$ cat src/rtl/serial_add_pkg.sv
// Shared types and helpers for the bit-serial adder controller.
// Imported by the controller and its testbench.
package serial_add_pkg;

  localparam int DEFAULT_WIDTH = 8;

  typedef enum logic [1:0] {
    IDLE = 2'd0,
    RUN  = 2'd1,
    DONE = 2'd2
  } state_e;

  // Ceiling log2, never below 1 so a counter always has at least one bit.
  function automatic int clog2(input int value);
    int r;
    r = 1;
    for (int i = 1; i < 32; i++) begin
      if ((1 << i) < value) r = i + 1;
    end
    return r;
  endfunction

endpackage

$ cat src/rtl/full_adder.sv
// Single-bit full adder cell; the only arithmetic element used by the
// serial add controller.
module full_adder (
  input  logic a,
  input  logic b,
  input  logic cin,
  output logic sum,
  output logic carry
);

  assign sum   = a ^ b ^ cin;
  assign carry = (a & b) | (cin & (a ^ b));

endmodule

$ cat src/rtl/serial_add_ctrl.sv
// Bit-serial adder controller: walks one full_adder over two WIDTH-bit
// operands, LSB first, one bit per clock, with a start/busy/done handshake.
//
// state | meaning
// IDLE  | waiting for start; last result held on sum/cout
// RUN   | one operand bit added per clock, busy high
// DONE  | result valid, done high for this one cycle; start relaunches
module serial_add_ctrl
  import serial_add_pkg::*;
#(
  parameter int WIDTH = DEFAULT_WIDTH
) (
  input  logic             clk,
  input  logic             rst,
  input  logic             start,
  input  logic [WIDTH-1:0] a,
  input  logic [WIDTH-1:0] b,
  input  logic             cin,
  output logic             busy,
  output logic             done,
  output logic [WIDTH-1:0] sum,
  output logic             cout
);

  localparam int CW = clog2(WIDTH);
  localparam logic [CW-1:0] CNT_LAST = CW'(WIDTH - 1);

  state_e           state_q, state_d;
  logic [WIDTH-1:0] a_sh_q, a_sh_d;
  logic [WIDTH-1:0] b_sh_q, b_sh_d;
  logic             carry_q, carry_d;
  logic [WIDTH-2:0] acc_q, acc_d;
  logic [CW-1:0]    cnt_q, cnt_d;
  logic [WIDTH-1:0] sum_q, sum_d;
  logic             cout_q, cout_d;

  logic             fa_sum;
  logic             fa_carry;
  logic [WIDTH-1:0] acc_shift;

  full_adder u_fa (
    .a    (a_sh_q[0]),
    .b    (b_sh_q[0]),
    .cin  (carry_q),
    .sum  (fa_sum),
    .carry(fa_carry)
  );

  // The accumulator keeps only the WIDTH-1 bits already produced; the new
  // bit enters at the top and the full word is complete on the last edge.
  assign acc_shift = {fa_sum, acc_q};

  always_comb begin
    state_d = state_q;
    a_sh_d  = a_sh_q;
    b_sh_d  = b_sh_q;
    carry_d = carry_q;
    acc_d   = acc_q;
    cnt_d   = cnt_q;
    sum_d   = sum_q;
    cout_d  = cout_q;

    unique case (state_q)
      IDLE, DONE: begin
        if (start) begin
          a_sh_d  = a;
          b_sh_d  = b;
          carry_d = cin;
          cnt_d   = '0;
          state_d = RUN;
        end else begin
          state_d = IDLE;
        end
      end

      RUN: begin
        acc_d   = acc_shift[WIDTH-1:1];
        carry_d = fa_carry;
        a_sh_d  = a_sh_q >> 1;
        b_sh_d  = b_sh_q >> 1;
        if (cnt_q == CNT_LAST) begin
          sum_d   = acc_shift;
          cout_d  = fa_carry;
          state_d = DONE;
        end else begin
          cnt_d = cnt_q + CW'(1);
        end
      end

      default: state_d = IDLE;
    endcase
  end

  always_ff @(posedge clk or posedge rst) begin
    if (rst) begin
      state_q <= IDLE;
      a_sh_q  <= '0;
      b_sh_q  <= '0;
      carry_q <= 1'b0;
      acc_q   <= '0;
      cnt_q   <= '0;
      sum_q   <= '0;
      cout_q  <= 1'b0;
    end else begin
      state_q <= state_d;
      a_sh_q  <= a_sh_d;
      b_sh_q  <= b_sh_d;
      carry_q <= carry_d;
      acc_q   <= acc_d;
      cnt_q   <= cnt_d;
      sum_q   <= sum_d;
      cout_q  <= cout_d;
    end
  end

  assign busy = (state_q == RUN);
  assign done = (state_q == DONE);
  assign sum  = sum_q;
  assign cout = cout_q;

endmodule

$ cat config.mk
export PLATFORM = ihp-sg13g2
export DESIGN_NAME = serial_add_ctrl
export DESIGN_NICKNAME = d
export VERILOG_FILES = /design/src/rtl/serial_add_pkg.sv /design/src/rtl/full_adder.sv /design/src/rtl/serial_add_ctrl.sv
export SDC_FILE = /design/constraint.sdc
export NUM_CORES = 1
export LEC_CHECK = 0
export BUFFER_PORTS_ARGS = -buffer_cell sg13g2_buf_2
export CAP_MARGIN = 0
export CORE_ASPECT_RATIO = 0.8
export CORE_MARGIN = 22
export CORE_UTILIZATION = 25
export CTS_CLUSTER_DIAMETER = 50
export DETAILED_ROUTE_END_ITERATION = 7
export SYNTH_ARGS = -nofsm -noshare
export SYNTH_HDL_FRONTEND = slang
export SYNTH_SLANG_ARGS = --single-unit
$ cat constraint.sdc
create_clock -name clk -period 2.4 [get_ports clk]
set_clock_uncertainty 0.15 [all_clocks]
set_input_delay 0.12 -clock clk [delete_from_list [all_inputs] [get_ports clk]]
set_output_delay 0.12 -clock clk [all_outputs]
set_load 0.02 [all_outputs]
* Word level (Yosys, flattened, before mapping)
Cells that the tools add are included.
** Word-level totals
- Flip-flop bits (word level) :: 67
- Output and inout bits :: 11
- Word-level logic and storage cells :: 38
** Cells by class
- $add $sub $neg :: 1
- Eq/ne operators :: 6
- Muxes and demuxes :: 12
- Bitwise logic cells :: 5
- Reductions and logical operators :: 6
** Operators with widths (count)
- two-way mux 32 bit :: 2
- one-hot mux 32 bit (2 select lines) :: 1
- adder 32 x 1 -> 32 bit, second input constant :: 1
- equality test 32 x 3 -> 1 bit, second input constant :: 1
- one-hot mux 8 bit (2 select lines) :: 2
- two-way mux 8 bit :: 2
- != test 2 bit, second input constant :: 2
- one-hot mux 2 bit (2 select lines) :: 1
- AND reduction 2 bit :: 2
- AND reduction 3 bit :: 1
- bitwise AND 1 bit :: 2
- equality test 2 x 1 -> 1 bit, second input constant :: 1
- equality test 2 bit, second input constant :: 1
- logical NOT 2 bit :: 1
- two-way mux 1 bit :: 2
- two-way mux 2 bit :: 1
- != test 2 x 1 -> 1 bit, second input constant :: 1
- one-hot mux 1 bit (2 select lines) :: 1
- nonzero test 2 bit :: 1
- OR reduction 2 bit :: 1
- XOR 1 bit :: 2
- OR 1 bit :: 1

* Depth between registers and ports, before layout
Gate-level depths: netlist of the first run.
- Word-level depth :: 4
- Mapped depth :: 8
- Gate-level depth less buffers :: 5

* Modules after synthesis
Synthesis of the first run repeated with hierarchy kept, for this count alone.
** Unflattened totals
- Cells, all modules :: 384
- Area, all modules :: 6434.7 µm²
** Modules (own cells, without submodules)
- serial_add_ctrl :: times used 1, cells an instance 379, area each 6382.1 µm²
- full_adder :: times used 1, cells an instance 5, area each 52.6 µm²

* Worst setup path before layout of the first run
OpenSTA, ideal clock, no wires.
- Kind :: flip-flop to flip-flop
- Start point :: reg cnt_q[8]
- End point :: reg cnt_q[2]
- Setup time :: 118 ps
- Data arrival time :: 1125 ps
- Path slack :: 1007 ps
- Stages on the path, launching flop included :: 7
- Period minus slack after synthesis :: 1393 ps
- Cell sequence :: dfrbpq_1 -> nor4_1 -> nand3b_1 -> nor4_2 -> buf_8 -> nor3_1 -> mux2_1
** Between the ends
- Cells in the longest elaborated chain, start to end :: 3
** Ends and longest elaborated chain
- from (decl) :: RTL line serial_add_ctrl.sv:33 : logic [CW-1:0] cnt_q, cnt_d;
- from (signal assigned) :: RTL line serial_add_ctrl.sv:110 : cnt_q <= cnt_d;
- equality test 32 x 3 -> 1 bit :: RTL line serial_add_ctrl.sv:81 : if (cnt_q == CNT_LAST) begin
- != test 2 bit (no source line)
- AND reduction 3 bit (no source line)
Every way passes these cells.
A chain may end at the register's enable or synchronous reset.

* Worst setup path in the final report of the first run
- Start point :: reg cnt_q[21]
- End point :: reg cnt_q[19]
The elaborated chain is that of the path after synthesis.

==> results of run 1 <==
## stage by stage
| step | total power, mW | instance area [sq um] |
|---|---|---|
| 2_1_floorplan | 2.69 | 6430 |
| 3_3_place_gp | 2.90 | 6800 |
| 3_5_place_dp | 2.92 | 6800 |
| 4_1_cts | 4.39 | 7900 |
| 5_1_grt | 4.55 | 7900 |
| 6_report | 4.37 | 7900 |
## routing by layer
layer | vias to the layer above | GRT usage, %
Metal5 | - | 0
Metal4 | 6 | 0.0104
Metal3 | 83 | 7.28
Metal2 | 1540 | 9.79
Metal1 | 1609 | -
## registers in the layout (all words and copies together), names as in the netlist
signal	cells
a_sh_q	8
acc_q	7
b_sh_q	8
carry_q	1
cnt_q	32
cout	1
state_q	2
sum	8
## power breakdown
part | total [mW] | internal, mW | switching (mW)
Combinational | 0.712 | 0.338 | 0.374
Clock | 1.43 | 1.01 | 0.413
Sequential | 2.23 | 2.00 | 0.228
## cells in the mapped netlist (7+ instances only)
cell type	number	area share (%)
dfrbpq_1	67	51
nand2_1	33	3.7
nand3_1	29	4.1
mux2_1	28	7.9
nand4_1	28	4.7
a22oi_1	26	4.4
inv_1	23	1.9
nor2_1	21	2.4
nor3_1	21	3.0
buf_1	20	2.3
and2_1	16	2.3
o21ai_1	14	2.0
nor4_1	12	2.0
and4_1	7	1.6
nand3b_1	7	1.4
## final timing paths
path / startpoint / to / slack, ns / cells past startpoint
max in group asynchronous: rst / cnt_q[21] / 1.48 / 4
worst min register to register: a_sh_q[6] / a_sh_q[6] / 0.14 / 2
worst max register to register: cnt_q[21] / cnt_q[19] / 0.58 / 7
worst min-delay path: rst / a_sh_q[3] / 0.04 / 2
min in group clk: start / cnt_q[13] / 0.08 / 4
worst max-delay path: cnt_q[21] / cnt_q[19] / 0.58 / 7
## repair_timing
action                                 CTS  global route
hold buffers                            17             0
endpoints found under the hold margin   17             0
resized for setup                        0             0
## cells by family (layout without fill, tap and decap cells)
| family | Yosys count | count (layout) |
|---|---|---|
| and+or+nand+nor | 189 | 189 |
| DFF | 67 | 67 |
| buffers and inverters | 50 | 144 |
| AOI/OAI and AO/OA | 43 | 43 |
| muxes | 28 | 28 |
| xor gates and xnor gates | 3 | 3 |
## layout make-up
| cell class | count | area, sq um |
|---|---|---|
| clock inverters | 13 | 70.8 |
| repair buffers | 91 | 869 |
| flip-flops and latches | 67 | 3280 |
| clock buffers | 17 | 749 |
| inverters | 23 | 125 |
| multi-input cells | 263 | 2800 |
| fillers | 1622 | 17100 |
==> summary.txt, run 1 <==
Ports - 31
Clk buf depth - 2
Metal3 wire len - 6.25 mm
Worst path cell trace - nor4_1, nand4_1, nor4_2, buf_1, buf_1, nor3_1, a22oi_1
Crit-path slowest cell - nor4_2
Max-fanout violation count - 1
Synth Register Bits - 67
Row count - 37
Die width - 223 um
Die span in y - 187 um
Post-Synthesis Cell Area - 6430 sq um
N_taps - 0
Largest net degree at the start of global routing - 17
Initial Utilization - 25.7%
Slew @ Worst Pin - 0.423 ns
Worst-Skew Late Latency - 0.29 ns
GRT overflow - 0
Crit share post-route - 75.6%
VDD IR max - 23.1 mV
Layout area overhead - 22.8%
DR iter-0 viols - 156
XOR/XNOR share of the synthesized area - 0.677%
Avg WL per Cell - 27.3 um
CP peak stage delay - 0.24 ns
CTS Sinks - 67
Floorplan core area - 25000 sq um
Synthesis Warnings - 1
Critical Path RT - 2.41 ns
Vias per cell - 6.83
Register area share after synthesis - 51.1%
Wirelength, routed - 12.9 mm
Port buffer count - 30
Min Tclk post-route - 1.82 ns
Worst hold margin - 0.0410 ns
Clock-pin slew on the worst setup and hold paths - 0.03 ns
Worst-path maximum fanout - 8
Worst rel slew slack - 83.1%
Syn nets - 400
Final worst-path setup slack - 0.585 ns
Leakage - 1120 nW
Max Slew Vio Count - 0
Synth unique cells - 28
Crit path DAT - 1.82 ns
Layout Utilization - 31.5%
Mapped Cells - 380
Violated checks - max-fanout violations
Post-route Metal2 wirelength - 6.31 mm
Peak Freq - 551 MHz
Hold Fails Final Rpt - 0
Post-DRT Antenna Nets - 0
Post-synthesis compound-gate area fraction - 6.84%
Final setup fails - 0
Ratio of cells with drive above 1 in the final layout - 10.3%
Routed Metal4 length - 325 um
Setup crit end kind - register
Syn_area_per_cell - 16.9 sq um
CP top delay family - simple AND/OR/NAND/NOR gates
Residual DRC - 0
Inst Count DP - 427
Worst path most repeated cell - buf_1
First-pass GRT wire length - 20.8 mm
Post-CTS Setup Inserts - 0
CTS tree - built
Setup tns final - 0 ns
Htree depth - 4
PwrDens - 553 nW/um^2
DIE AREA - 41900 sq um
Diode count - 0
Root buf cell - buf_8
Critical path buffers and inverters - 2
Simple-gate share of the synthesized area - 28.1%
Uppermost layer routed - Metal5
Most frequent cells in the layout - dfrbpq_1, buf_1, inv_1
Initial antenna violation count - 0
Via count - 3238
Finished Layout Cells - 474
Clock buffer count from CTS - 17
Commonest non-fill, non-tap cell in the layout - dfrbpq_1
Hold Crit Class - input pin to asynchronous set/reset pin
Run status - finished, violations left
Gr usage total - 4.21%
Vias in the first global route - 3270
CP Launch Type - register
Final #Nets - 483
RSZ-0062 raised after global routing - false
MaxCap Viol Count - 0
Place WS - 0.621 ns
Placed wire-length estimate - 9.36 mm
Top FF cell, synth - dfrbpq_1
Worst setup path category - register to register
Post-synthesis mux area share - 7.90%
Final GP Congestion - 0.491
Main combinational cell family by area after synthesis - simple AND/OR/NAND/NOR gates
First drt pass iteration count - 4
Power figures use the tool's default switching activity.
==> run 2, diff against run 1 <==
==> constraint.sdc (replaced) <==
create_clock -name clk -period 1.8 [get_ports clk]
set_clock_uncertainty 0.15 [all_clocks]
set_input_delay 0.09 -clock clk [delete_from_list [all_inputs] [get_ports clk]]
set_output_delay 0.09 -clock clk [all_outputs]
set_load 0.02 [all_outputs]
==> summary.txt, run 2 (synthesized netlist as in run 1, its figures left out) <==
Run status - finished, violations left
Violated checks - max-fanout violations
Final worst-path setup slack - 0.183 ns (-0.402 ns)
Worst rel slew slack - 87.6% (+4.5 points)
Critical Path RT - 1.81 ns (-0.60 ns)
Ratio of cells with drive above 1 in the final layout - 11.7% (+1.4 points)
Gr usage total - 4.11% (-0.096 points)
Worst-path maximum fanout - 8 (unchanged)
Crit-path slowest cell - nand3b_1
First drt pass iteration count - 4 (unchanged)
CTS Sinks - 67 (unchanged)
Clock-pin slew on the worst setup and hold paths - 0.03 ns (about the same)
Final GP Congestion - 0.490 (-0.10%)
Vias per cell - 6.58 (-3.7%)
Critical path buffers and inverters - 2 (unchanged)
Final #Nets - 495 (+2.5%)
DR iter-0 viols - 159 (+1.9%)
WHS Path Cells - 4
Via count - 3196 (-1.3%)
Crit path DAT - 1.63 ns (-0.19 ns)
Reg-to-reg slack, setup - 0.18 ns (-0.40 ns)
Worst path most repeated cell - buf_1
Max Slew Vio Count - 0 (unchanged)
MaxCap Viol Count - 0 (unchanged)
Hold Fails Final Rpt - 0 (unchanged)
CP Launch Type - register
Diode count - 0 (unchanged)
WP depth - 7 (unchanged)
PwrDens - 726 nW/um^2 (+31%)
Layout area overhead - 24.7%
Most frequent cells in the layout - dfrbpq_1, buf_1, inv_1, buf_2, nand2_1
Die width - 223 um (unchanged)
CTS tree - built
Worst-Skew Late Latency - 0.30 ns (about the same)
Crit share post-route - 89.8% (+14 points)
First-pass GRT wire length - 20.6 mm (-0.94%)
Hold Crit Class - input pin to register
DIE AREA - 41900 sq um (unchanged)
VDD IR max - 10.9 mV (-53%)
Setup tns final - 0 ns (unchanged)
CP top delay family - simple AND/OR/NAND/NOR gates
Post-DRT Antenna Nets - 0 (unchanged)
N_taps - 0 (unchanged)
Slew @ Worst Pin - 0.311 ns (-0.112 ns)
Ports - 31 (unchanged)
R2r worst-path depth - 7 (unchanged)
Placed wire-length estimate - 9.38 mm (+0.20%)
Floorplan core area - 25000 sq um (unchanged)
Final setup fails - 0 (unchanged)
Worst path cell trace - nor4_1, nand3b_1, nor4_2, buf_1, buf_1, nor3_1, a22oi_1
Largest net degree at the start of global routing - 17 (unchanged)
Register with the most flip-flops - cnt_q
Wirelength, routed - 12.7 mm (-2.0%)
Die span in y - 187 um (unchanged)
Peak Freq - 619 MHz (+12%)
CP peak stage delay - 0.24 ns (about the same)
Vias in the first global route - 3278 (+0.24%)
Initial antenna violation count - 0 (unchanged)
Clock buffer count from CTS - 17 (unchanged)
Max-fanout violation count - 1 (unchanged)
Port buffer count - 30 (unchanged)
GRT overflow - 0 (unchanged)
Max reg flops - 32 (unchanged)
Clk buf depth - 2 (unchanged)
Residual DRC - 0 (unchanged)
Root buf cell - buf_8
Leakage - 1110 nW (-1.1%)
Worst setup path category - register to register
Avg WL per Cell - 26.0 um (-4.5%)
Initial Utilization - 25.7% (unchanged)
Setup crit end kind - register
Row count - 37 (unchanged)
Post-CTS Setup Inserts - 0 (unchanged)
Min Tclk post-route - 1.62 ns (-0.198 ns)
Place WS - 0.0935 ns (-0.528 ns)
Commonest non-fill, non-tap cell in the layout - dfrbpq_1
Htree depth - 4 (unchanged)
RSZ-0062 raised after global routing - false
run 2: final cells by class:
| cell class | instances | area [sq um] |
|---|---|---|
| Sequential cell | 67 | 3280 |
| Inverter | 23 | 125 |
| Timing Repair Buffer | 103 | 983 |
| Clock inverter | 13 | 70.8 |
| Fill cell | 1635 | 17000 |
| Clock buffer | 17 | 749 |
| Multi-Input combinational cell | 263 | 2810 |
run 2: metrics by stage:
stage	utilization (%)	instances	power, mW	area, sq um	hold slack, ns
6_report	32.0	486	5.83	8020	0.0440
5_1_grt	32.0	486	6.07	8020	0.0383
4_1_cts	32.0	486	5.85	8010	0.0486
3_5_place_dp	27.5	438	3.91	6900	0.128
3_3_place_gp	27.5	438	3.88	6900	0.126
2_1_floorplan	-	380	3.58	6430	0.0629
run 2: timing repair:
| action | 4_1_cts | 5_1_grt |
|---|---|---|
| resized for setup | 0 | 1 |
| hold buffers | 18 | 0 |
| setup endpoints to repair | 0 | 7 |
| hold endpoints to repair | 18 | 0 |
run 2: final timing paths:
check                      startpoint   endpoint
setup reg to reg             cnt_q[8]  cnt_q[30]
min in group asynchronous         rst  a_sh_q[3]
setup / recovery             cnt_q[8]  cnt_q[30]
max in group asynchronous         rst  cnt_q[16]
hold / removal                  start  cnt_q[13]
hold reg to reg             b_sh_q[4]  b_sh_q[4]
run 2: worst min-delay path: stages:
cell	delay, ns
buf_2	0.06
nand2b_1	0.13
o21ai_1	0.10
a21oi_1	0.05
run 2: per-layer routing:
| layer | up-vias | wire [um] | track usage, % |
|---|---|---|---|
| Metal1 | 1627 | - | - |
| Metal2 | 1471 | 6300 | 9.68 |
| Metal3 | 98 | 5870 | 7.02 |
| Metal4 | 0 | 487 | 0.0208 |
| Metal5 | - | 0 | 0 |
run 2: where the power goes:
group | internal, mW | total [mW] | switching, mW
clock network | 1.35 | 1.89 | 0.537
registers | 2.67 | 2.98 | 0.309
logic | 0.460 | 0.957 | 0.497
total | 4.48 | 5.83 | 1.34
==> run 3, diff against run 2 <==
--- a/config.mk
+++ b/config.mk
@@ -5,6 +5,7 @@
 export SDC_FILE = /design/constraint.sdc
 export NUM_CORES = 1
 export LEC_CHECK = 0
+export ABC_AREA = 1
 export BUFFER_PORTS_ARGS = -buffer_cell sg13g2_buf_2
 export CAP_MARGIN = 0
 export CORE_ASPECT_RATIO = 0.8
==> summary.txt, run 3 <==
Avg WL per Cell - 23.3 um (-11%)
Most frequent cells in the layout - inv_1, dfrbpq_1, buf_1
CP peak stage delay - 0.19 ns (-0.05 ns)
Crit-path slowest cell - dfrbpq_2
R2r worst-path depth - 15 (+8)
Register with the most flip-flops - cnt_q
Post-Synthesis Cell Area - 5770 sq um (-10%)
Place WS - -0.00223 ns (-0.0957 ns)
Final worst-path setup slack - -0.115 ns (-0.298 ns)
Synthesis Warnings - 1 (unchanged)
Commonest non-fill, non-tap cell in the layout - inv_1
Dpl cell area - 6320 sq um (-8.3%)
Htree depth - 4 (unchanged)
Post-synth top area share - 56.9% (+5.8 points)
Final #Nets - 510 (+3.0%)
Setup tns final - -0.347 ns (-0.347 ns)
Vias per cell - 5.72 (-13%)
DIE AREA - 38500 sq um (-8.1%)
Leading area contributor after synthesis - dfrbpq_1
VDD IR max - 11.8 mV (+8.4%)
Most frequent cells after synthesis - dfrbpq_1, inv_1, o21ai_1, nand2_1, nor2_1
MaxCap Viol Count - 0 (unchanged)
WP depth - 15 (+8)
Mapped Cells - 364 (-4.2%)
Leakage - 974 nW (-12%)
RR Startpoint - cnt_q[5]
Finished Layout Cells - 501 (+3.1%)
Die span in y - 180 um (-4.0%)
Row count - 35 (-5.4%)
Clk buf depth - 2 (unchanged)
Critical path buffers and inverters - 1 (-1)
Critical Path RT - 1.82 ns (about the same)
Root buf cell - buf_8
N_taps - 0 (unchanged)
Ratio of cells with drive above 1 in the final layout - 19.4% (+7.6 points)
Clock-pin slew on the worst setup and hold paths - 0.03 ns (about the same)
Layout Utilization - 34.4% (+2.3 points)
Setup crit end kind - register
Crit share post-route - 106% (+17 points)
PwrDens - 789 nW/um^2 (+8.6%)
Peak Freq - 522 MHz (-16%)
Crit path DAT - 1.94 ns (+0.31 ns)
Final setup fails - 5 (+5)
Worst-Skew Late Latency - 0.29 ns (about the same)
Gr usage total - 4.25% (+0.14 points)
Worst-path maximum fanout - 3 (-5)
Inst Count DP - 433 (-1.1%)
Placed wire-length estimate - 8.08 mm (-14%)
Hold Crit Class - input pin to register
CP Launch Type - register
Post-DRT Antenna Nets - 0 (unchanged)
Top FF cell, synth - dfrbpq_1
Total power - 6.08 mW (+4.3%)
WHS Path Cells - 4 (unchanged)
CTS Sinks - 67 (unchanged)
Max-fanout violation count - 1 (unchanged)
CP top delay family - simple AND/OR/NAND/NOR gates
Vias in the first global route - 2977 (-9.2%)
Worst setup path category - register to register
CTS tree - built
Violated checks - max-fanout violations, negative setup slack
Syn nets - 384 (-4.0%)
Synth unique cells - 26 (-7.1%)
First drt pass iteration count - 4 (unchanged)
Final Cell Area - 7710 sq um (-3.9%)
Register area share after synthesis - 56.9% (+5.8 points)
Syn_area_per_cell - 15.9 sq um (-6.3%)
Ports - 31 (unchanged)
DR iter-0 viols - 125 (-21%)
Layout area overhead - 33.6%
Clock buffer count from CTS - 17 (unchanged)
Port buffer count - 30 (unchanged)
Worst setup path start - cnt_q[5]
GRT overflow - 0 (unchanged)
RSZ-0062 raised after global routing - true
Floorplan core area - 22400 sq um (-10%)
First-pass GRT wire length - 18.5 mm (-10%)
Initial Utilization - 25.7% (+0.059 points)
Max reg flops - 32 (unchanged)
Count leader, synth - dfrbpq_1
Die width - 214 um (-4.2%)
Via count - 2867 (-10%)
Max Slew Vio Count - 0 (unchanged)
Min Tclk post-route - 1.91 ns (+0.298 ns)
Hold Fails Final Rpt - 0 (unchanged)
Diode count - 0 (unchanged)
Largest net degree at the start of global routing - 17 (unchanged)
Slew @ Worst Pin - 0.249 ns (-0.0623 ns)
Synth top area cells - dfrbpq_1, o21ai_1, inv_1
Worst rel slew slack - 90.1% (+2.5 points)
Final GP Congestion - 0.507 (+3.3%)
Wirelength, routed - 11.7 mm (-7.8%)
Initial antenna violation count - 0 (unchanged)
Run status - finished, violations left
Residual DRC - 0 (unchanged)
Worst path cell trace - nand2_2, nor2_2, nand2_2, nor2_2, nand4_1, nor3_2, nand3_1, nor3_2, nand3_1, buf_1, nor3_2, nand3_1, nand2_1, nand2_1, nand2_1
Worst hold margin - 0.0526 ns (+0.00856 ns)
Synth Register Bits - 67 (unchanged)
Hold path start - start
## run 3: cell types whose count changed after synthesis, sizes merged, moves of 15 or more
| cell | before | now |
|---|---|---|
| inv | 23 | 64 |
| o21ai | 14 | 53 |
| mux2 | 28 | 2 |
| nand2 | 33 | 50 |
| buf | 27 | 12 |
| nand4 | 28 | 6 |
## run 3: power by group
part | internal [mW] | switching, mW
combinational | 0.458 | 0.687
sequential | 2.81 | 0.225
clock | 1.35 | 0.551
total | 4.61 | 1.46
## run 3: layout make-up
cell class	instances	area, sq um
multi-input combinational	221	2080
sequential	67	3290
timing repair buffer	119	1150
fill	1424	14700
inverter	64	361
clock inverter	13	70.8
clock buffer	17	749
## run 3: repair_timing
| action | in CTS | in global routing |
|---|---|---|
| endpoints found under the hold margin | 20 | 0 |
| hold buffers | 20 | 0 |
| endpoints found under the setup margin | 5 | 34 |
| resized for setup | 3 | 30 |
| setup buffers | 2 | 17 |
| pin swaps | 1 | 14 |
## run 3: cells by family after synthesis
group / Yosys count / share of synthesized area (%)
AND/OR/NAND/NOR: 129 / 19.1
AO/OA/AOI/OAI: 87 / 14.4
buffers and inverters: 76 / 8.24
flip-flops: 67 / 56.9
XOR/XNOR: 3 / 0.755
multiplexers: 2 / 0.629
## run 3: metal layers
metal   up-vias  GRT usage [%]  share of wire [%]  wire, um
Metal1     1520              -                  -         -
Metal2     1288           10.6                 53      6130
Metal3       59           6.85                 44      5170
Metal4        0         0.0119                3.2       372
Metal5        -              0                  0         0
## run 3: path summary, 6_finish.rpt
kind | to | slack [ns]
max in group asynchronous | sum[3] | 0.64
setup reg to reg | cnt_q[31] | -0.11
hold reg to reg | acc_q[4] | 0.14
setup / recovery | cnt_q[31] | -0.11
hold / removal | cnt_q[4] | 0.05
min in group asynchronous | a_sh_q[4] | 0.34
## run 3: tightest hold or removal path: cells and delay by family
family	cells	cell delay [ns]
AOI/OAI and AO/OA	2	0.14
buffers and inverters	1	0.06
and+or+nand+nor	1	0.15
